This design was run with modified .lib files in place of the original ASAP7 PDK's. Gate delays, capacitances and power were changed (see the excerpt below), so these are not the results of the original ASAP7. The PDK's .lef, .gds and wire RC files are unchanged.

<file path="src/rtl/set_pkg.sv">
// set_pkg: shared widths, job record and FSM state for the SET dispatcher.
// Contents: COORD_W/RADIUS_W/CAND_W widths, CAND_TIMEOUT, job_t, state_t.
package set_pkg;

   localparam int COORD_W   = 4;
   localparam int CENTRAL_W = 2 * COORD_W;
   localparam int RADIUS_W  = 4;
   localparam int CAND_W    = 8;
   localparam int TAG_W_MAX = 16;

   localparam logic [CAND_W-1:0] CAND_TIMEOUT = 8'hFF;

   // Tag field is sized for the widest supported tag; the
   // dispatcher zero-extends its TAG_W counter into it.
   typedef struct packed {
      logic [CENTRAL_W-1:0] central;
      logic [RADIUS_W-1:0]  radius;
      logic [TAG_W_MAX-1:0] tag;
   } job_t;

   typedef enum logic [1:0] {
      ST_IDLE,
      ST_WAIT,
      ST_HOLD
   } state_t;

endpackage

</file>
<file path="src/rtl/set_job_fifo.sv">
// set_job_fifo: synchronous job queue, FIFO_DEPTH entries (power of 2).
// Ports: clk, rst (sync, high), push/push_job, pop, head, full, empty.
module set_job_fifo
   import set_pkg::*;
#(
   parameter int FIFO_DEPTH = 4
) (
   input  logic clk,
   input  logic rst,
   input  logic push,
   input  job_t push_job,
   input  logic pop,
   output job_t head,
   output logic full,
   output logic empty
);

   localparam int AW = $clog2(FIFO_DEPTH);

   job_t mem [FIFO_DEPTH];

   // One extra pointer bit tells full from empty.
   logic [AW:0] wr_ptr;
   logic [AW:0] rd_ptr;
   logic        do_push;
   logic        do_pop;

   assign do_push = push && !full;
   assign do_pop  = pop && !empty;

   always_ff @(posedge clk) begin
      if (rst) begin
         wr_ptr <= '0;
         rd_ptr <= '0;
      end else begin
         if (do_push)
            wr_ptr <= wr_ptr + (AW+1)'(1);
         if (do_pop)
            rd_ptr <= rd_ptr + (AW+1)'(1);
      end
   end

   always_ff @(posedge clk) begin
      if (do_push)
         mem[wr_ptr[AW-1:0]] <= push_job;
   end

   assign head  = mem[rd_ptr[AW-1:0]];
   assign empty = (wr_ptr == rd_ptr);
   assign full  = (wr_ptr[AW-1:0] == rd_ptr[AW-1:0]) &&
                  (wr_ptr[AW] != rd_ptr[AW]);

endmodule

</file>
<file path="src/rtl/set_dispatcher.sv">
// set_dispatcher: queues (central, radius) jobs and runs them one at a
// time on the SET engine, returning tagged candidate counts in order.
// Ports: clk, rst (sync, high); req_* job input (valid/ready);
// set_* engine handshake (en pulse, busy, valid, candidate);
// res_* tagged result output (valid/ready); idle.
// Option macro SET_TIMEOUT_EN: WAIT timeout after TIMEOUT_CYC cycles,
// result 8'hFF, sticky timeout_err output. TAG_W must be <= 16.
module set_dispatcher
   import set_pkg::*;
#(
   parameter int FIFO_DEPTH  = 4,
   parameter int TAG_W       = 6,
   parameter int TIMEOUT_CYC = 256
) (
   input  logic                 clk,
   input  logic                 rst,
   input  logic                 req_valid,
   output logic                 req_ready,
   input  logic [CENTRAL_W-1:0] req_central,
   input  logic [RADIUS_W-1:0]  req_radius,
   output logic                 set_en,
   output logic [CENTRAL_W-1:0] set_central,
   output logic [RADIUS_W-1:0]  set_radius,
   input  logic                 set_busy,
   input  logic                 set_valid,
   input  logic [CAND_W-1:0]    set_candidate,
   output logic                 res_valid,
   input  logic                 res_ready,
   output logic [CAND_W-1:0]    res_candidate,
   output logic [TAG_W-1:0]     res_tag,
   output logic                 idle
`ifdef SET_TIMEOUT_EN
   ,
   output logic                 timeout_err
`endif
);

   state_t           state;
   logic [TAG_W-1:0] tag_cnt;
   logic [TAG_W-1:0] cur_tag;
   job_t             push_job;
   job_t             head;
   logic             full;
   logic             empty;
   logic             push;
   logic             issue;

   assign req_ready = !full && !rst;
   assign push      = req_valid && req_ready;
   assign issue     = (state == ST_IDLE) && !empty && !set_busy;
   assign idle      = empty && (state == ST_IDLE);

   always_comb begin
      push_job         = '0;
      push_job.central = req_central;
      push_job.radius  = req_radius;
      push_job.tag     = TAG_W_MAX'(tag_cnt);
   end

   set_job_fifo #(
      .FIFO_DEPTH(FIFO_DEPTH)
   ) u_fifo (
      .clk     (clk),
      .rst     (rst),
      .push    (push),
      .push_job(push_job),
      .pop     (issue),
      .head    (head),
      .full    (full),
      .empty   (empty)
   );

   // Upper tag bits are always zero; only TAG_W of them are consumed.
   logic unused_head_tag;
   assign unused_head_tag = ^head.tag;

`ifdef SET_TIMEOUT_EN
   localparam int TO_W = $clog2(TIMEOUT_CYC + 1);
   localparam logic [TO_W-1:0] TO_LAST = TO_W'(TIMEOUT_CYC - 1);
   logic [TO_W-1:0] wait_cnt;
`else
   logic unused_timeout;
   assign unused_timeout = (TIMEOUT_CYC != 0);
`endif

   always_ff @(posedge clk) begin
      if (rst) begin
         state         <= ST_IDLE;
         set_en        <= 1'b0;
         set_central   <= '0;
         set_radius    <= '0;
         res_valid     <= 1'b0;
         res_candidate <= '0;
         res_tag       <= '0;
         cur_tag       <= '0;
         tag_cnt       <= '0;
`ifdef SET_TIMEOUT_EN
         wait_cnt      <= '0;
         timeout_err   <= 1'b0;
`endif
      end else begin
         set_en <= 1'b0;
         if (push)
            tag_cnt <= tag_cnt + TAG_W'(1);
         unique case (state)
            ST_IDLE: begin
               if (issue) begin
                  set_en      <= 1'b1;
                  set_central <= head.central;
                  set_radius  <= head.radius;
                  cur_tag     <= head.tag[TAG_W-1:0];
`ifdef SET_TIMEOUT_EN
                  wait_cnt    <= '0;
`endif
                  state       <= ST_WAIT;
               end
            end
            ST_WAIT: begin
               if (set_valid) begin
                  res_candidate <= set_candidate;
                  res_tag       <= cur_tag;
                  res_valid     <= 1'b1;
                  state         <= ST_HOLD;
               end
`ifdef SET_TIMEOUT_EN
               else if (wait_cnt == TO_LAST) begin
                  res_candidate <= CAND_TIMEOUT;
                  res_tag       <= cur_tag;
                  res_valid     <= 1'b1;
                  timeout_err   <= 1'b1;
                  state         <= ST_HOLD;
               end else begin
                  wait_cnt <= wait_cnt + TO_W'(1);
               end
`endif
            end
            ST_HOLD: begin
               if (res_ready) begin
                  res_valid <= 1'b0;
                  state     <= ST_IDLE;
               end
            end
            default: state <= ST_IDLE;
         endcase
      end
   end

endmodule

</file>
<file path="config.mk">
export PLATFORM = asap7
export DESIGN_NAME = set_dispatcher
export DESIGN_NICKNAME = d
export VERILOG_FILES = /design/src/rtl/set_pkg.sv /design/src/rtl/set_job_fifo.sv /design/src/rtl/set_dispatcher.sv
export SDC_FILE = /design/constraint.sdc
export NUM_CORES = 1
export LEC_CHECK = 0
export BUFFER_PORTS_ARGS = -buffer_cell BUFx2_ASAP7_75t_R
export CAP_MARGIN = 40
export CORE_MARGIN = 2
export CORE_UTILIZATION = 40
export CORNER = WC
export DETAILED_ROUTE_END_ITERATION = 10
export PLACE_DENSITY = 0.7
export SYNTH_ARGS = -nofsm -noshare
export SYNTH_HDL_FRONTEND = slang
export SYNTH_HIERARCHICAL = 1
export SYNTH_MINIMUM_KEEP_SIZE = 0
export SYNTH_SLANG_ARGS = --single-unit
export WC_NLDM_LIB_FILES = /design/modified/asap7sc7p5t_AO_RVT_SS_nldm_211120.lib /design/modified/asap7sc7p5t_INVBUF_RVT_SS_nldm_220122.lib /design/modified/asap7sc7p5t_OA_RVT_SS_nldm_211120.lib /design/modified/asap7sc7p5t_SIMPLE_RVT_SS_nldm_211120.lib /design/modified/asap7sc7p5t_SEQ_RVT_SS_nldm_220123.lib
</file>
<file path="constraint.sdc">
# times in ps, capacitances in fF
create_clock -name clk -period 460 [get_ports clk]
set_input_delay 69 -clock clk [delete_from_list [all_inputs] [get_ports clk]]
set_output_delay 69 -clock clk [all_outputs]
set_load 5 [all_outputs]
</file>
<file path="asap7_excerpts/config.mk">
# From asap7/config.mk (excerpt)
# The design's config.mk overrides what is set with ?=.
export DONT_USE_CELLS          = *x1p*_ASAP7* *xp*_ASAP7*
export DONT_USE_CELLS          += SDF* ICG*
export IO_PLACER_H             ?= M4
export IO_PLACER_V             ?= M5
export PLACE_DENSITY ?= 0.60
export MIN_ROUTING_LAYER       ?= M2
export MIN_CLK_ROUTING_LAYER   ?= M4
export MAX_ROUTING_LAYER       ?= M7
</file>
<file path="asap7_excerpts/tech.lef">
# From asap7/lef/asap7_tech_1x_201209.lef (excerpt)
LAYER M2
  TYPE ROUTING ;
  DIRECTION HORIZONTAL ;
  WIDTH 0.018 ;
  PITCH 0.045 0.036 ;
END M2
LAYER M3
  TYPE ROUTING ;
  DIRECTION VERTICAL ;
  PITCH 0.036 ;
  WIDTH 0.018 ;
END M3
LAYER M4
  TYPE ROUTING ;
  DIRECTION HORIZONTAL ;
  PITCH 0.048 ;
  WIDTH 0.024 ;
END M4
LAYER M5
  TYPE ROUTING ;
  DIRECTION VERTICAL ;
  PITCH 0.048 ;
  WIDTH 0.024 ;
END M5
LAYER M6
  TYPE ROUTING ;
  DIRECTION HORIZONTAL ;
  PITCH 0.064 ;
  WIDTH 0.032 ;
END M6
LAYER M7
  TYPE ROUTING ;
  DIRECTION VERTICAL ;
  PITCH 0.064 ;
  WIDTH 0.032 ;
  TYPE ROUTING ;
  DIRECTION VERTICAL ;
END M7
# From asap7/lef/asap7sc7p5t_28_R_1x_220121a.lef (excerpt)
SITE asap7sc7p5t
  CLASS CORE ;
  SIZE 0.054 BY 0.270 ;
END asap7sc7p5t
</file>
<file path="asap7_excerpts/setRC.tcl">
# From asap7/setRC.tcl (excerpt)
# kohm/um and fF/um, for estimates until the routed wires are extracted.
set_layer_rc -layer M2 -resistance 4.62311E-02 -capacitance 1.84542E-01
set_layer_rc -layer M3 -resistance 3.63251E-02 -capacitance 1.53955E-01
set_layer_rc -layer M4 -resistance 2.03083E-02 -capacitance 1.89434E-01
set_layer_rc -layer M5 -resistance 1.93005E-02 -capacitance 1.71593E-01
set_layer_rc -layer M6 -resistance 1.18619E-02 -capacitance 1.76146E-01
set_layer_rc -layer M7 -resistance 1.25311E-02 -capacitance 1.47030E-01
set_wire_rc -signal -resistance 3.23151E-02 -capacitance 1.73323E-01
set_wire_rc -clock -resistance 5.13971E-02 -capacitance 1.44549E-01
</file>
<file path="asap7_excerpts/modified/cells.lib">
/* Modified .lib (not the original ASAP7 values) */
/* Excerpt of the modified library that the flow read. It holds, for a selection of cell families,
   the type with the most total area after synthesis of the first run. It also covers part of the
   worst setup path after layout of the first run. Delay tables are given for some arcs of that
   path, cut to the rows and columns near its slews and loads. Where several tables fit an arc's
   edges, the slowest sets its delay; tables that set no delay on this path are left out. The other
   tables are samples, cut to their first index points. Units and nominal conditions, the same in
   each file, are given once. Other cells, attributes and tables are omitted. */
/* /design/modified/asap7sc7p5t_AO_RVT_SS_nldm_211120.lib (modified) */
library (asap7sc7p5t_AO_RVT_SS_nldm_211120) {
  delay_model : table_lookup;
  capacitive_load_unit (1,ff);
  leakage_power_unit : "1pW";
  time_unit : "1ps";
  voltage_unit : "1V";
  nom_voltage : 0.63;
  lu_table_template (delay_template_7x7_x1) {
    variable_1 : input_net_transition;
    variable_2 : total_output_net_capacitance;
  }
  cell (AO21x1_ASAP7_75t_R) {
    area : 0.08748;
    leakage_power () {
      value : 2536.96;
    }
    pin (Y) {
      direction : output;
      function : "(A1 * A2) + (B)";
      timing () {
        related_pin : "A1";
        timing_sense : positive_unate;
        timing_type : combinational;
        cell_rise (delay_template_7x7_x1) {
          index_1 ("5, 10");
          index_2 ("0.72, 1.44, 2.88");
          values ( \
            "20.8508, 25.2878, 33.4623", \
            "21.9178, 26.3574, 34.5307" \
          );
        }
      }
    }
    pin (A1) {
      direction : input;
      capacitance : 0.499071;
    }
    pin (A2) {
      direction : input;
      capacitance : 0.512404;
    }
    pin (B) {
      direction : input;
      capacitance : 0.513267;
    }
  }
}
/* /design/modified/asap7sc7p5t_INVBUF_RVT_SS_nldm_220122.lib (modified) */
library (asap7sc7p5t_INVBUF_RVT_SS_nldm_211120) {
  lu_table_template (delay_template_7x7_x1) {
    variable_1 : input_net_transition;
    variable_2 : total_output_net_capacitance;
  }
  cell (BUFx2_ASAP7_75t_R) {
    area : 0.0729;
    leakage_power () {
      value : 2055.63;
    }
    pin (Y) {
      direction : output;
      function : "A";
    }
    pin (A) {
      direction : input;
      capacitance : 0.62806;
    }
  }
  cell (BUFx3_ASAP7_75t_R) {
    area : 0.08748;
    pin (Y) {
      direction : output;
      function : "A";
      timing () {
        related_pin : "A";
        timing_sense : positive_unate;
        timing_type : combinational;
        cell_rise (delay_template_7x7_x1) {
          index_1 ("20, 40, 80");
          index_2 ("1.44, 2.88, 5.76");
          values ( \
            "27.686, 31.4946, 38.3233", \
            "34.5256, 38.3781, 45.1761", \
            "44.4214, 48.4329, 55.4105" \
          );
        }
        cell_fall (delay_template_7x7_x1) {
          index_1 ("20, 40, 80");
          index_2 ("1.44, 2.88");
          values ( \
            "30.6881, 34.1458", \
            "37.78, 41.2114", \
            "48.5866, 52.347" \
          );
        }
      }
    }
    pin (A) {
      direction : input;
      capacitance : 0.728757;
    }
  }
  cell (INVx1_ASAP7_75t_R) {
    area : 0.04374;
    leakage_power () {
      value : 586.941;
    }
    pin (Y) {
      direction : output;
      function : "!A";
      timing () {
        related_pin : "A";
        timing_sense : negative_unate;
        timing_type : combinational;
        cell_rise (delay_template_7x7_x1) {
          index_1 ("5, 10");
          index_2 ("0.72, 1.44");
          values ( \
            "7.65074, 11.2599", \
            "9.01323, 12.6473" \
          );
        }
      }
    }
    pin (A) {
      direction : input;
      capacitance : 0.607704;
    }
  }
}
/* /design/modified/asap7sc7p5t_OA_RVT_SS_nldm_211120.lib (modified) */
library (asap7sc7p5t_OA_RVT_SS_nldm_211120) {
  lu_table_template (delay_template_7x7_x1) {
    variable_1 : input_net_transition;
    variable_2 : total_output_net_capacitance;
  }
  power_lut_template (power_template_7x7_x1) {
    variable_1 : input_transition_time;
    variable_2 : total_output_net_capacitance;
  }
  cell (OA21x2_ASAP7_75t_R) {
    area : 0.10206;
    leakage_power () {
      value : 4467.27;
    }
    pin (Y) {
      direction : output;
      function : "(A1 * B) + (A2 * B)";
      timing () {
        related_pin : "A1";
        timing_sense : positive_unate;
        timing_type : combinational;
        cell_rise (delay_template_7x7_x1) {
          index_1 ("5, 10");
          index_2 ("1.44, 2.88");
          values ( \
            "21.1381, 25.1996", \
            "22.2099, 26.277" \
          );
        }
      }
      internal_power () {
        related_pin : "B";
        when : "(!A1 * A2)";
        rise_power (power_template_7x7_x1) {
          index_1 ("5, 10, 20");
          index_2 ("1.44, 2.88, 5.76");
          values ( \
            "0.14316, 0.149449, 0.155308", \
            "0.141157, 0.147224, 0.153185", \
            "0.137774, 0.143268, 0.14922" \
          );
        }
      }
    }
    pin (A1) {
      direction : input;
      capacitance : 0.471965;
    }
    pin (A2) {
      direction : input;
      capacitance : 0.49949;
    }
    pin (B) {
      direction : input;
      capacitance : 0.489079;
    }
  }
}
/* /design/modified/asap7sc7p5t_SIMPLE_RVT_SS_nldm_211120.lib (modified) */
library (asap7sc7p5t_SIMPLE_RVT_SS_nldm_211120) {
  lu_table_template (delay_template_7x7_x1) {
    variable_1 : input_net_transition;
    variable_2 : total_output_net_capacitance;
  }
  power_lut_template (power_template_7x7_x1) {
    variable_1 : input_transition_time;
    variable_2 : total_output_net_capacitance;
  }
  cell (AND3x1_ASAP7_75t_R) {
    area : 0.08748;
    pin (Y) {
      direction : output;
      function : "(A * B * C)";
      timing () {
        related_pin : "C";
        timing_sense : positive_unate;
        timing_type : combinational;
        cell_rise (delay_template_7x7_x1) {
          index_1 ("5, 10, 20");
          index_2 ("0.72, 1.44");
          values ( \
            "32.1171, 37.6619", \
            "33.2573, 38.8009", \
            "35.2109, 40.7288" \
          );
        }
      }
    }
    pin (A) {
      direction : input;
      capacitance : 0.630968;
    }
    pin (B) {
      direction : input;
      capacitance : 0.587803;
    }
    pin (C) {
      direction : input;
      capacitance : 0.586894;
    }
  }
  cell (AND4x1_ASAP7_75t_R) {
    area : 0.10206;
    leakage_power () {
      value : 1452.57;
    }
    pin (Y) {
      direction : output;
      function : "(A * B * C * D)";
    }
    pin (A) {
      direction : input;
      capacitance : 0.63602;
    }
    pin (B) {
      direction : input;
      capacitance : 0.587582;
    }
    pin (C) {
      direction : input;
      capacitance : 0.583405;
    }
    pin (D) {
      direction : input;
      capacitance : 0.605453;
    }
  }
  cell (NAND2x1_ASAP7_75t_R) {
    area : 0.08748;
    leakage_power () {
      value : 999.502;
    }
    pin (Y) {
      direction : output;
      function : "(!A) + (!B)";
      timing () {
        related_pin : "A";
        timing_sense : negative_unate;
        timing_type : combinational;
        cell_rise (delay_template_7x7_x1) {
          index_1 ("5, 10, 20");
          index_2 ("0.72, 1.44, 2.88");
          values ( \
            "10.2654, 13.5204, 19.8933", \
            "11.393, 14.676, 21.0753", \
            "13.8191, 17.0821, 23.4817" \
          );
        }
      }
      internal_power () {
        related_pin : "B";
        rise_power (power_template_7x7_x1) {
          index_1 ("5, 10, 20");
          index_2 ("0.72, 1.44, 2.88");
          values ( \
            "0.215219, 0.221951, 0.226848", \
            "0.20638, 0.214809, 0.220647", \
            "0.199516, 0.204063, 0.212574" \
          );
        }
      }
    }
    pin (A) {
      direction : input;
      capacitance : 1.12838;
    }
    pin (B) {
      direction : input;
      capacitance : 1.12782;
    }
  }
  cell (NOR2x1_ASAP7_75t_R) {
    area : 0.08748;
    leakage_power () {
      value : 1988.22;
    }
    pin (Y) {
      direction : output;
      function : "(!A * !B)";
      timing () {
        related_pin : "A";
        timing_sense : negative_unate;
        timing_type : combinational;
        cell_rise (delay_template_7x7_x1) {
          index_1 ("5, 10");
          index_2 ("0.72, 1.44, 2.88");
          values ( \
            "9.62184, 12.8304, 19.1775", \
            "10.748, 13.9804, 20.3536" \
          );
        }
      }
    }
    pin (A) {
      direction : input;
      capacitance : 1.07183;
    }
    pin (B) {
      direction : input;
      capacitance : 1.08945;
    }
  }
  cell (OR4x1_ASAP7_75t_R) {
    area : 0.10206;
    leakage_power () {
      value : 1208.55;
    }
    pin (Y) {
      direction : output;
      function : "(A) + (B) + (C) + (D)";
      timing () {
        related_pin : "A";
        timing_sense : positive_unate;
        timing_type : combinational;
        cell_rise (delay_template_7x7_x1) {
          index_1 ("5, 10");
          index_2 ("0.72, 1.44");
          values ( \
            "22.8132, 28.5881", \
            "25.0309, 30.8069" \
          );
        }
      }
    }
    pin (A) {
      direction : input;
      capacitance : 0.725724;
    }
    pin (B) {
      direction : input;
      capacitance : 0.667943;
    }
    pin (C) {
      direction : input;
      capacitance : 0.662667;
    }
    pin (D) {
      direction : input;
      capacitance : 0.687679;
    }
  }
  cell (TIELOx1_ASAP7_75t_R) {
    area : 0.04374;
    leakage_power () {
      value : 1.80545;
    }
    pin (L) {
      direction : output;
      function : "0";
    }
  }
  cell (XNOR2x2_ASAP7_75t_R) {
    area : 0.16038;
    leakage_power () {
      value : 3148.76;
    }
    pin (Y) {
      direction : output;
      function : "(A * B) + (!A * !B)";
      timing () {
        related_pin : "B";
        timing_sense : negative_unate;
        timing_type : combinational;
        when : "!A";
        cell_rise (delay_template_7x7_x1) {
          index_1 ("10, 20");
          index_2 ("1.44, 2.88, 5.76");
          values ( \
            "35.493, 39.7354, 47.5297", \
            "37.8925, 42.1283, 49.9413" \
          );
        }
      }
    }
    pin (A) {
      direction : input;
      capacitance : 0.938279;
    }
    pin (B) {
      direction : input;
      capacitance : 0.893143;
    }
  }
}
/* /design/modified/asap7sc7p5t_SEQ_RVT_SS_nldm_220123.lib (modified) */
library (asap7sc7p5t_SEQ_RVT_SS_nldm_220123) {
  lu_table_template (delay_template_7x7) {
    variable_1 : input_net_transition;
    variable_2 : total_output_net_capacitance;
  }
  power_lut_template (passive_power_template_7x1) {
    variable_1 : input_transition_time;
  }
  cell (DFFHQNx1_ASAP7_75t_R) {
    area : 0.2916;
    leakage_power () {
      value : 2581.56;
    }
    pin (QN) {
      direction : output;
      function : "IQN";
      timing () {
        related_pin : "CLK";
        timing_sense : non_unate;
        timing_type : rising_edge;
        cell_fall (delay_template_7x7) {
          index_1 ("20, 40");
          index_2 ("1.44, 2.88");
          values ( \
            "68.6235, 79.4811", \
            "74.2904, 85.1505" \
          );
        }
      }
    }
    pin (CLK) {
      direction : input;
      capacitance : 0.446638;
      internal_power () {
        when : "(!D * !QN)";
        fall_power (passive_power_template_7x1) {
          index_1 ("5, 10, 20");
          values ( \
            "0.555101, 0.552515, 0.547475" \
          );
        }
      }
    }
    pin (D) {
      direction : input;
      capacitance : 0.524726;
    }
    ff (IQN,IQNN) {
      clocked_on : "CLK";
      next_state : "!D";
    }
  }
}
</file>
Results with the modified .lib:
The excerpt's cells in the synthesized netlist of the first run
Cells by type: DFFHQNx1 (count 162, area 47.239 sq um); OA21x2 (count 87, area 8.879 sq um); NAND2x1 (count 100, area 8.748 sq um); AO21x1 (count 89, area 7.786 sq um); BUFx2 (count 82, area 5.978 sq um); AND4x1 (count 57, area 5.817 sq um); INVx1 (count 131, area 5.730 sq um); OR4x1 (count 30, area 3.062 sq um); XNOR2x2 (count 5, area 0.802 sq um); AND3x1 (count 9, area 0.787 sq um); BUFx3 (count 7, area 0.612 sq um); NOR2x1 (count 5, area 0.437 sq um); TIELOx1 (count 1, area 0.044 sq um); types not in the excerpt (17) (count 127, area 15.003 sq um); all cells (count 892, area 110.925 sq um).

Cell delays on the worst setup path of the routed design of the first run
Extracted parasitics: loads include the wires, and delays are computed at the effective capacitance, not at the whole load.

Kind: register to output. Launch clock arrival: 134.7 ps.

Arcs: DFFHQNx1 (arc CLK to QN, edges rise to fall, wire delay to the input 0.0 ps, input slew 21.4 ps, load capacitance 1.56 fF, arc delay 69.9 ps); BUFx3 (arc A to Y, edges fall to fall, wire delay to the input 0.1 ps, input slew 34.4 ps, load capacitance 1.84 fF, arc delay 36.7 ps); XNOR2x2 (arc B to Y, edges fall to rise, wire delay to the input 0.1 ps, input slew 14.6 ps, load capacitance 1.95 fF, arc delay 38.0 ps); AND3x4 (arc C to Y, edges rise to rise, wire delay to the input 0.2 ps, input slew 18.8 ps, load capacitance 2.27 fF, arc delay 39.9 ps); AND3x1 (arc C to Y, edges rise to rise, wire delay to the input 0.5 ps, input slew 19.8 ps, load capacitance 1.02 fF, arc delay 37.5 ps); BUFx3 (arc A to Y, edges rise to rise, wire delay to the input 0.1 ps, input slew 24.4 ps, load capacitance 5.30 fF, arc delay 38.4 ps).

Data arrival time: 396.8 ps. Required time: 391.0 ps. Setup slack: -5.8 ps.

Results with the modified .lib:
==> run_results.csv, run 1 <==
group,metric,value,unit
status,run_status,"finished, violations left",
status,failed_checks,"setup timing",
grt,globalRouteOverflowTotal,0,
timing,final.min_clock_period,466,ps
cts,numClockSinks,122,
cells_and_area,stdcell_count,856,
route,drtPass1Iterations,3,
route,drc,0,
critical_path,cp-end-kind,"output pin",
flow_run,max-cap-violations,0,
timing,worstMarginPinSlew,176,ps
cells_and_area,antenna_cells_inserted,0,
timing,finalCritPeriodShare,101,%
hold_path,min-delay-path-class,"in -> reg",
critical_path,worst_r2r_startpoint,"u_fifo/wr_ptr[2]$_SDFFE_PP0P_",
timing,final.setup.worst_slack,-5.79,ps
die,placeable_area,208,um^2
pwr,p_leak,1390,nW
route,wirelength,1650,um
critical_path,crit_family,"simple AND/OR/NAND/NOR gates",
cells_and_area,design.final.nets,763,
route,final_antenna_net_count,0,
route,num_vias,5757,
critical_path,crit_chain,"BUFx3 -> XNOR2x2 -> AND3x4 -> AND3x1 -> BUFx3",
timing,fmax,2.15,GHz
timing,report.final.hold_viol_count,0,
place,dpl_cell_area,86.9,um^2
critical_path,critPathMaxStageDelay,70,ps
die,ioPinCount,56,
critical_path,worst_setup_path_startpoint,"u_fifo/wr_ptr[2]$_SDFFE_PP0P_",
timing,setup_total_negative_slack,-5.79,ps
die,rows,53,
place,dp.final_hpwl,1080,um
grt,grtUsageTotal,5.84,%
die,die_y,18.6,um
cells_and_area,fin_area,95.4,um^2
cts,path_clk_slew,22,ps
route,drt-vias-per-instance,6.73,
cells_and_area,area.growth.synth_to_final,12.1,%
cts,ctsRootBufferMaster,"BUFx4",
place,placedCellCount,778,
critical_path,worstSetupPathType,"reg -> out",
route,m4WireLength,119,um
timing,setup_viol,1,
grt,grt_pass1_vias,5196,
grt,largest_net_degree_at_the_start_of_global_routing,43,
timing,max-slew-margin-rel,45.1,%
timing,final-max-slew-violation-count,0,
cells_and_area,drive_above_1_share,40.5,%
pwr,power.density_cell_area,8270,mW/mm^2
logic_synthesis,synthesis.area,85.1,um^2
die,start_util,40.9,%
critical_path,critical_path_peak_fanout,2,
critical_path,start_kind,"flip-flop",
cts,clock_path_buffers,2,
hold_path,source_of_the_worst_hold_timing_path,"set_valid",
place,gp_congestion,0.549,
route,wl_m2,709,um
cts,numCtsBuffers,17,
logic_synthesis,postSynthAreaPerCell,0.124,um^2
pwr,worst_ir_drop_vdd,3.04,mV
critical_path,critical-path-slowest-cell,"DFFHQNx1",
cells_and_area,fillerInstances,1002,
timing,clock_skew,7.54,ps
cells_and_area,final_core_utilization,45.9,%
critical_path,crit_top_cell,"BUFx3",
place,place.port_buffers,55,
critical_path,bufs_and_invs_on_worst_path,2,
cts,tritoncts,"built",
cts,htree_levels,4,
critical_path,worstPathArrival,397,ps
critical_path,worst_ep_required_time,391,ps
critical_path,timing.reg2reg.worst_path_depth,7,
die,area_of_the_die,345,um^2
timing,rsz_0062_raised_after_global_routing,"yes",
route,routed-wl-m3,753,um
cts,clock_latency,135,ps
route,avgRoutedWirePerCell,1.92,um
logic_synthesis,syn-instance-count,688,
die,fp.dieW,18.6,um
route,drtIter0Drc,100,
grt,first_pass_grt_wire_length,2620,um
logic_synthesis,yosys_warns,33,
hold_path,min_path_cells,4,
critical_path,critical_path_depth,5,
-- layer usage --
layer  GRT usage (%)  part of all wire, %
M7                 0                    0
M6                 0                    0
M5              2.16                  3.8
M4              1.46                  7.2
M3              10.9                   46
M2              14.0                   43
-- what timing repair did --
| action | 4_1_cts | 5_1_grt |
|---|---|---|
| pin swaps | 1 | 3 |
| resized for setup | 7 | 1 |
| hold endpoints to repair | 48 | 0 |
| hold buffers | 36 | 0 |
| setup buffers | 5 | 5 |
| endpoints found under the setup margin | 1 | 57 |
-- state kept, by name (all words and copies together), names as in the netlist, named ones only --
name and flops:
set_radius 4, state 2, u_fifo/wr_ptr 3, cur_tag 6, tag_cnt 6, res_valid 1
res_candidate 8, set_en 1, res_tag 6, u_fifo/rd_ptr 3, u_fifo/mem 72, set_central 8
-- cells in the final DEF (no fill, tap or decap), types with 3 or more instances in the layout --
master and count:
OR4x1 20, BUFx2 112, NAND2x1 70, OR5x1 4, AOI21x1 4, AO21x1 59
AND4x1 37, OR3x1 13, OA21x2 57, XNOR2x2 5, DFFHQNx1 119, OA211x2 50
INVx1 104, BUFx6f 9, AND2x2 5, OR2x2 13, BUFx10 17, INVx3 5
NOR2x1 4, BUFx3 7, AND3x1 7, XOR2x2 3, BUFx8 4
-- cell type report --
class,count,area [um^2],share of cell area [%]
well taps,106,3.09,3.24
clock buffers,23,4.36,4.57
clock inverters,9,0.539,0.565
repair buffers,130,10.4,10.8
inverters,102,4.49,4.71
flip-flops and latches,122,35.6,37.3
multi-input cells,364,36.9,38.7
-- through the flow --
| stage | hold slack, ps | total power [mW] | setup WS (ps) |
|---|---|---|---|
| floorplan | 61.7 | 0.550 | 0.170 |
| global placement | 76.2 | 0.562 | 21.5 |
| detailed placement | 76.0 | 0.562 | 21.1 |
| CTS | 4.26 | 0.791 | -6.04 |
| global route | 1.09 | 0.810 | -21.4 |
| finish | 7.09 | 0.789 | -5.79 |
-- power breakdown --
| part | internal [mW] | total, mW | switching [mW] |
|---|---|---|---|
| clock | 0.131 | 0.232 | 0.101 |
| combinational | 0.0852 | 0.154 | 0.0677 |
| sequential | 0.381 | 0.403 | 0.0217 |
| total | 0.597 | 0.789 | 0.191 |
-- final timing paths --
kind                                  to  slack (ps)
max reg2reg   set_radius[3]$_SDFFE_PP0P_          14
min                state[0]$_SDFFE_PP0P_           7
max                                 idle          -6
min reg2reg  u_fifo/mem[3][22]$_DFFE_PP_          77
-- worst register-to-register path, stage by stage (launching register included) --
cell,delay (ps)
DFFHQNx1,69
BUFx3,34
XNOR2x2,46
AND3x4,42
OR4x1,95
BUFx6f,57
OR2x2,58
OA211x2,37
No activity file was read; power rests on OpenSTA's default activity.
==> inputs of run 2 (changes only) <==
ABC_AREA = 1   (was default)
MAX_ROUTING_LAYER = M5   (was default)
Results with the modified .lib:
==> run_results.csv, run 2 <==
group,metric,value,unit
status,run_status,"complete, no violations",
hold_path,min-delay-path-class,"in -> reg",
grt,grtUsageTotal,6.84,%
logic_synthesis,postSynthAreaPerCell,0.125,um^2
critical_path,worstPathArrival,383,ps
critical_path,cp-end-kind,"output pin",
cts,numCtsBuffers,17,
timing,max-slew-margin-rel,20.0,%
die,area_of_the_die,358,um^2
die,rows,54,
cells_and_area,layout_commonest_cell,"OAI21x1",
grt,globalRouteOverflowTotal,0,
cells_and_area,final_core_utilization,47.0,%
timing,final.min_clock_period,452,ps
hold_path,min_path_cells,4,
logic_synthesis,syn-instance-count,711,
critical_path,timing.reg2reg.worst_path_depth,11,
cells_and_area,most-common-layout-cells,"OAI21x1 (164), INVx1 (148), DFFHQNx1 (122), BUFx2 (119), AO21x1 (73)",
cts,numClockSinks,122,
timing,final-max-slew-violation-count,0,
pwr,power.density_cell_area,7740,mW/mm^2
critical_path,critical_path_peak_fanout,3,
place,dpl_worst_slack,50.3,ps
cts,ctsRootBufferMaster,"BUFx4",
timing,setup_viol,0,
route,drtIter0Drc,74,
timing,clock_skew,9.02,ps
cts,tritoncts,"built",
pwr,worst_ir_drop_vdd,2.37,mV
die,placeable_area,217,um^2
critical_path,start_kind,"flip-flop",
critical_path,worst_ep_required_time,391,ps
timing,final.hold.worst_slack,3.93,ps
cells_and_area,antenna_cells_inserted,0,
cts,path_clk_slew,25,ps
die,die_y,18.9,um
cells_and_area,design.final.nets,827,
grt,first_pass_grt_wire_length,2470,um
grt,grt_pass1_vias,5096,
grt,globalRoutem4Util,1.54,%
route,drt-vias-per-instance,6.13,
route,drc,0,
route,final_antenna_net_count,0,
cells_and_area,area.growth.synth_to_final,14.1,%
place,dp.final_hpwl,1070,um
route,wirelength,1520,um
die,fp.dieW,18.9,um
cells_and_area,drive_above_1_share,25.3,%
cts,htree_levels,4,
cts,clock_path_buffers,2,
timing,rsz_0062_raised_after_global_routing,"yes",
logic_synthesis,synthesis.area,89.2,um^2
place,place.port_buffers,55,
flow_run,max-cap-violations,0,
grt,largest_net_degree_at_the_start_of_global_routing,38,
timing,report.final.hold_viol_count,0,
die,start_util,41.2,%
logic_synthesis,yosys_warns,33,
die,ioPinCount,56,
timing,worstMarginPinSlew,256,ps
grt,globalRoutem3Util,9.46,%
route,num_vias,5648,
grt,grt_use_m2,12.9,%
route,drtPass1Iterations,2,
cells_and_area,largest_register_ffs,72,
critical_path,worstSetupPathType,"reg -> out",
timing,fmax,2.21,GHz
timing,final.setup.worst_slack,8.35,ps
cts,clock_latency,137,ps
grt,peak_usage_layer_in_the_global_routing_report,"M2",
timing,finalCritPeriodShare,98.2,%
pwr,p_leak,1530,nW
place,gp_congestion,0.576,
route,avgRoutedWirePerCell,1.65,um
==> run 2: final cells by class <==
cell class                 count  area, um^2
tap                          108        3.15
clock buffer                  21        4.18
sequential                   122        35.6
fill                        1100         115
multi-input combinational    375        40.3
inverter                     154        6.84
timing repair buffer         131        10.4
clock inverter                11        1.34
==> run 2: path summary, 6_finish.rpt <==
path / startpoint / to / slack [ps]
setup reg to reg: u_fifo/wr_ptr[1]$_SDFFE_PP0P_ / u_fifo/mem[1][4]$_DFFE_PP_ / 14
hold / removal: req_central[0] / u_fifo/mem[2][20]$_DFFE_PP_ / 4
hold reg to reg: res_candidate[2]$_SDFFE_PP0P_ / res_candidate[2]$_SDFFE_PP0P_ / 63
setup / recovery: u_fifo/wr_ptr[1]$_SDFFE_PP0P_ / req_ready / 8
==> run 2: per-layer routing <==
| layer | share of wire (%) | routed length, um | vias to the layer above |
|---|---|---|---|
| M3 | 45 | 680 | 213 |
| M2 | 45 | 685 | 2994 |
| M5 | 3.1 | 47 | 0 |
| M7 | 0 | 0 | - |
| M6 | 0 | 0 | 0 |
| M4 | 7.2 | 110 | 37 |
| M1 | - | - | 2404 |
==> run 2: timing repair <==
item | 4_1_cts | 5_1_grt
setup buffers | 6 | 4
pin swaps | 3 | 3
hold endpoints to repair | 66 | 4
gates resized for setup | 3 | 5
endpoints found under the setup margin | 1 | 2
hold buffers | 45 | 2
==> run 2: stage by stage <==
stage	setup TNS, ps	std cells	instance area, um^2	total power [mW]
floorplan	-90.1	710	89.5	0.521
global placement	0	833	91.8	0.533
detailed placement	0	833	91.8	0.535
CTS	-6.25	916	101	0.790
global route	-15.3	922	102	0.811
finish	0	922	102	0.787
==> run 2: where the power goes <==
group / switching [mW] / leakage [nW] / internal (mW)
combinational: 0.0895 / 1140 / 0.0580
sequential: 0.0114 / 271 / 0.370
clock: 0.122 / 111 / 0.135
==> run 2: worst max-delay path, cell delays in order (launching register included) <==
cell and delay (ps):
DFFHQNx1 72, XNOR2x2 58, BUFx6f 34, NAND3x2 13
INVx2 13, NOR2x2 20, BUFx6f 34
==> inputs of run 3 (changes only) <==
SYNTH_HIERARCHICAL = default   (was 1)
SYNTH_MINIMUM_KEEP_SIZE = default   (was 0)
Results with the modified .lib:
==> run_results.csv, run 3 <==
group,metric,value,unit
critical_path,critical_path_peak_fanout,4,
logic_synthesis,syn_nets,712,
die,die_y,18.7,um
timing,report.final.hold_viol_count,0,
pwr,post-layout-total-power,0.754,mW
cells_and_area,design.final.nets,807,
grt,largest_net_degree_at_the_start_of_global_routing,74,
pwr,worst_ir_drop_vdd,2.65,mV
route,drtPass1Iterations,4,
cells_and_area,drive_above_1_share,24.1,%
route,final_antenna_net_count,0,
critical_path,worstSetupPathType,"reg -> out",
timing,max-slew-margin-rel,45.6,%
cells_and_area,stdcell_count,900,
hold_path,min_path_cells,4,
cells_and_area,fillerInstances,1025,
place,gp_congestion,0.573,
route,avgRoutedWirePerCell,1.75,um
cts,ctsRootBufferMaster,"BUFx4",
cells_and_area,layout_commonest_cell,"OAI21x1",
place,placedCellCount,822,
die,ioPinCount,56,
logic_synthesis,postSynthAreaPerCell,0.125,um^2
logic_synthesis,synth_top_area_cell,"DFFHQNx1",
critical_path,cp-end-kind,"output pin",
die,rows,53,
place,dp.final_hpwl,1070,um
flow_run,max-cap-violations,0,
grt,grtUsageTotal,7.42,%
die,start_util,41.2,%
cts,numClockSinks,120,
route,wirelength,1570,um
critical_path,critical-path-slowest-cell,"DFFHQNx1",
cts,path_clk_slew,23,ps
die,fp.dieW,18.7,um
cts,numCtsBuffers,17,
cells_and_area,register_area,35.0,um^2
logic_synthesis,synth_top_area_share,40.7,%
cts,clock_path_buffers,2,
timing,clock_skew,8.63,ps
logic_synthesis,post_synth_most_frequent_cells,"OAI21x1 (166), INVx1 (152), DFFHQNx1 (120)",
place,place.port_buffers,55,
logic_synthesis,synth_seq_area_share,40.7,%
cells_and_area,largest_register_ffs,72,
critical_path,crit_chain,"XNOR2x2 -> NAND2x1 -> OAI21x1 -> INVx1 -> BUFx2",
logic_synthesis,yosys_warns,1,
cts,ctsResizeCount,0,
grt,first_pass_grt_wire_length,2540,um
logic_synthesis,synthesis.area,86.1,um^2
logic_synthesis,netlist-cell-type-count,22,
status,run_status,"complete, no violations",
timing,final.min_clock_period,442,ps
critical_path,critPathMaxStageDelay,86,ps
logic_synthesis,synth_top_cells_by_area,"DFFHQNx1 (41%), OAI21x1 (23%), INVx1 (7.7%), AO21x1 (5.2%), NOR2x1 (3.6%)",
logic_synthesis,syn-instance-count,686,
critical_path,critical_path_depth,5,
timing,final-max-slew-violation-count,0,
hold_path,min-delay-path-class,"in -> reg",
logic_synthesis,synth_flop_cell,"DFFHQNx1",
grt,grt_pass1_vias,5108,
logic_synthesis,postSynthRegisterBits,120,
critical_path,bufs_and_invs_on_worst_path,2,
timing,finalCritPeriodShare,96.1,%
pwr,p_leak,1500,nW
route,drt-vias-per-instance,6.22,
critical_path,worst_ep_required_time,391,ps
cells_and_area,most-common-layout-cells,"OAI21x1 (166), INVx1 (156), DFFHQNx1 (120), BUFx2 (112), AO21x1 (51)",
die,placeable_area,209,um^2
cells_and_area,multi_input_area,40.9,um^2
timing,worstMarginPinSlew,174,ps
timing,setup_total_negative_slack,0,ps
logic_synthesis,yosys.cell_count.top_type,"OAI21x1",
critical_path,crit_family,"flip-flops",
cts,htree_levels,4,
cells_and_area,area.growth.synth_to_final,15.7,%
pwr,power.density_cell_area,7570,mW/mm^2
grt,globalRouteOverflowTotal,0,
die,area_of_the_die,348,um^2
critical_path,start_kind,"flip-flop",
route,num_vias,5596,
critical_path,worstPathArrival,373,ps
timing,setup_viol,0,
cts,tritoncts,"built",
cts,clock_latency,136,ps
cells_and_area,antenna_cells_inserted,0,
route,drc,0,
timing,rsz_0062_raised_after_global_routing,"no",
critical_path,timing.reg2reg.worst_path_depth,9,
timing,fmax,2.26,GHz
route,drtIter0Drc,75,
logic_synthesis,async_set_or_reset_flop_fraction_in_the_synthesized_netlist,0,%
==> run 3: timing repair <==
| item | 4_1_cts | 5_1_grt |
|---|---|---|
| endpoints found under the hold margin | 59 | 9 |
| setup buffers | 1 | 4 |
| pin swaps | 1 | 0 |
| endpoints found under the setup margin | 1 | 1 |
| hold buffers | 38 | 3 |
==> run 3: routing by layer <==
metal  GRT usage, %  routed length (um)
M5             2.03                  64
M7                -                   0
M6                -                   0
M2             13.1                 668
M4             1.65                 108
M3             11.0                 731
==> run 3: path summary, 6_finish.rpt <==
kind / slack [ps] / end / startpoint
setup / recovery: 18 / req_ready / u_fifo.wr_ptr[0]$_SDFFE_PP0P_
hold / removal: 5 / u_fifo.mem[1][12]$_DFFE_PP_ / req_central[2]
setup reg to reg: 73 / tag_cnt[1]$_SDFFE_PP0P_ / u_fifo.rd_ptr[2]$_SDFFE_PP0P_
hold reg to reg: 68 / u_fifo.mem[1][12]$_DFFE_PP_ / u_fifo.mem[1][12]$_DFFE_PP_
==> run 3: final cells by class <==
cell class                 count  area share [%]
inverter                     152            6.68
tap                          106            3.10
clock inverter                10           0.630
clock buffer                  22            4.23
timing repair buffer         120            9.14
sequential                   120            35.1
multi-input combinational    370            41.1
==> run 3: where the power goes <==
| group | internal [mW] | switching [mW] | total, mW |
|---|---|---|---|
| clock | 0.128 | 0.102 | 0.230 |
| sequential | 0.358 | 0.0136 | 0.372 |
| combinational | 0.0588 | 0.0920 | 0.152 |
==> run 3: stage by stage <==
step	hold WS (ps)	utilization (%)	cell area, um^2	worst slack [ps]
3_3_place_gp	67.4	43.8	91.4	96.4
6_report	4.55	47.7	99.6	18.1
2_1_floorplan	66.7	-	86.1	94.3
5_1_grt	0.297	47.7	99.6	1.85
4_1_cts	0.00568	47.5	99.1	1.71
3_5_place_dp	68.3	43.8	91.4	88.4
==> run 3: tightest hold or removal path: cells and delay by family <==
| kind | cells | cell delay, ps |
|---|---|---|
| buf+inv | 3 | 76 |
| compound gates | 1 | 12 |
==> run 3: kinds of logic (layout without fill, tap and decap cells) <==
logic type	Yosys count	count (layout)	synth area share, %
compound gates	274	274	35.6
simple gates	87	87	10.2
buf+inv	196	304	11.8
flops	120	120	40.7
xor+xnor	9	9	1.68
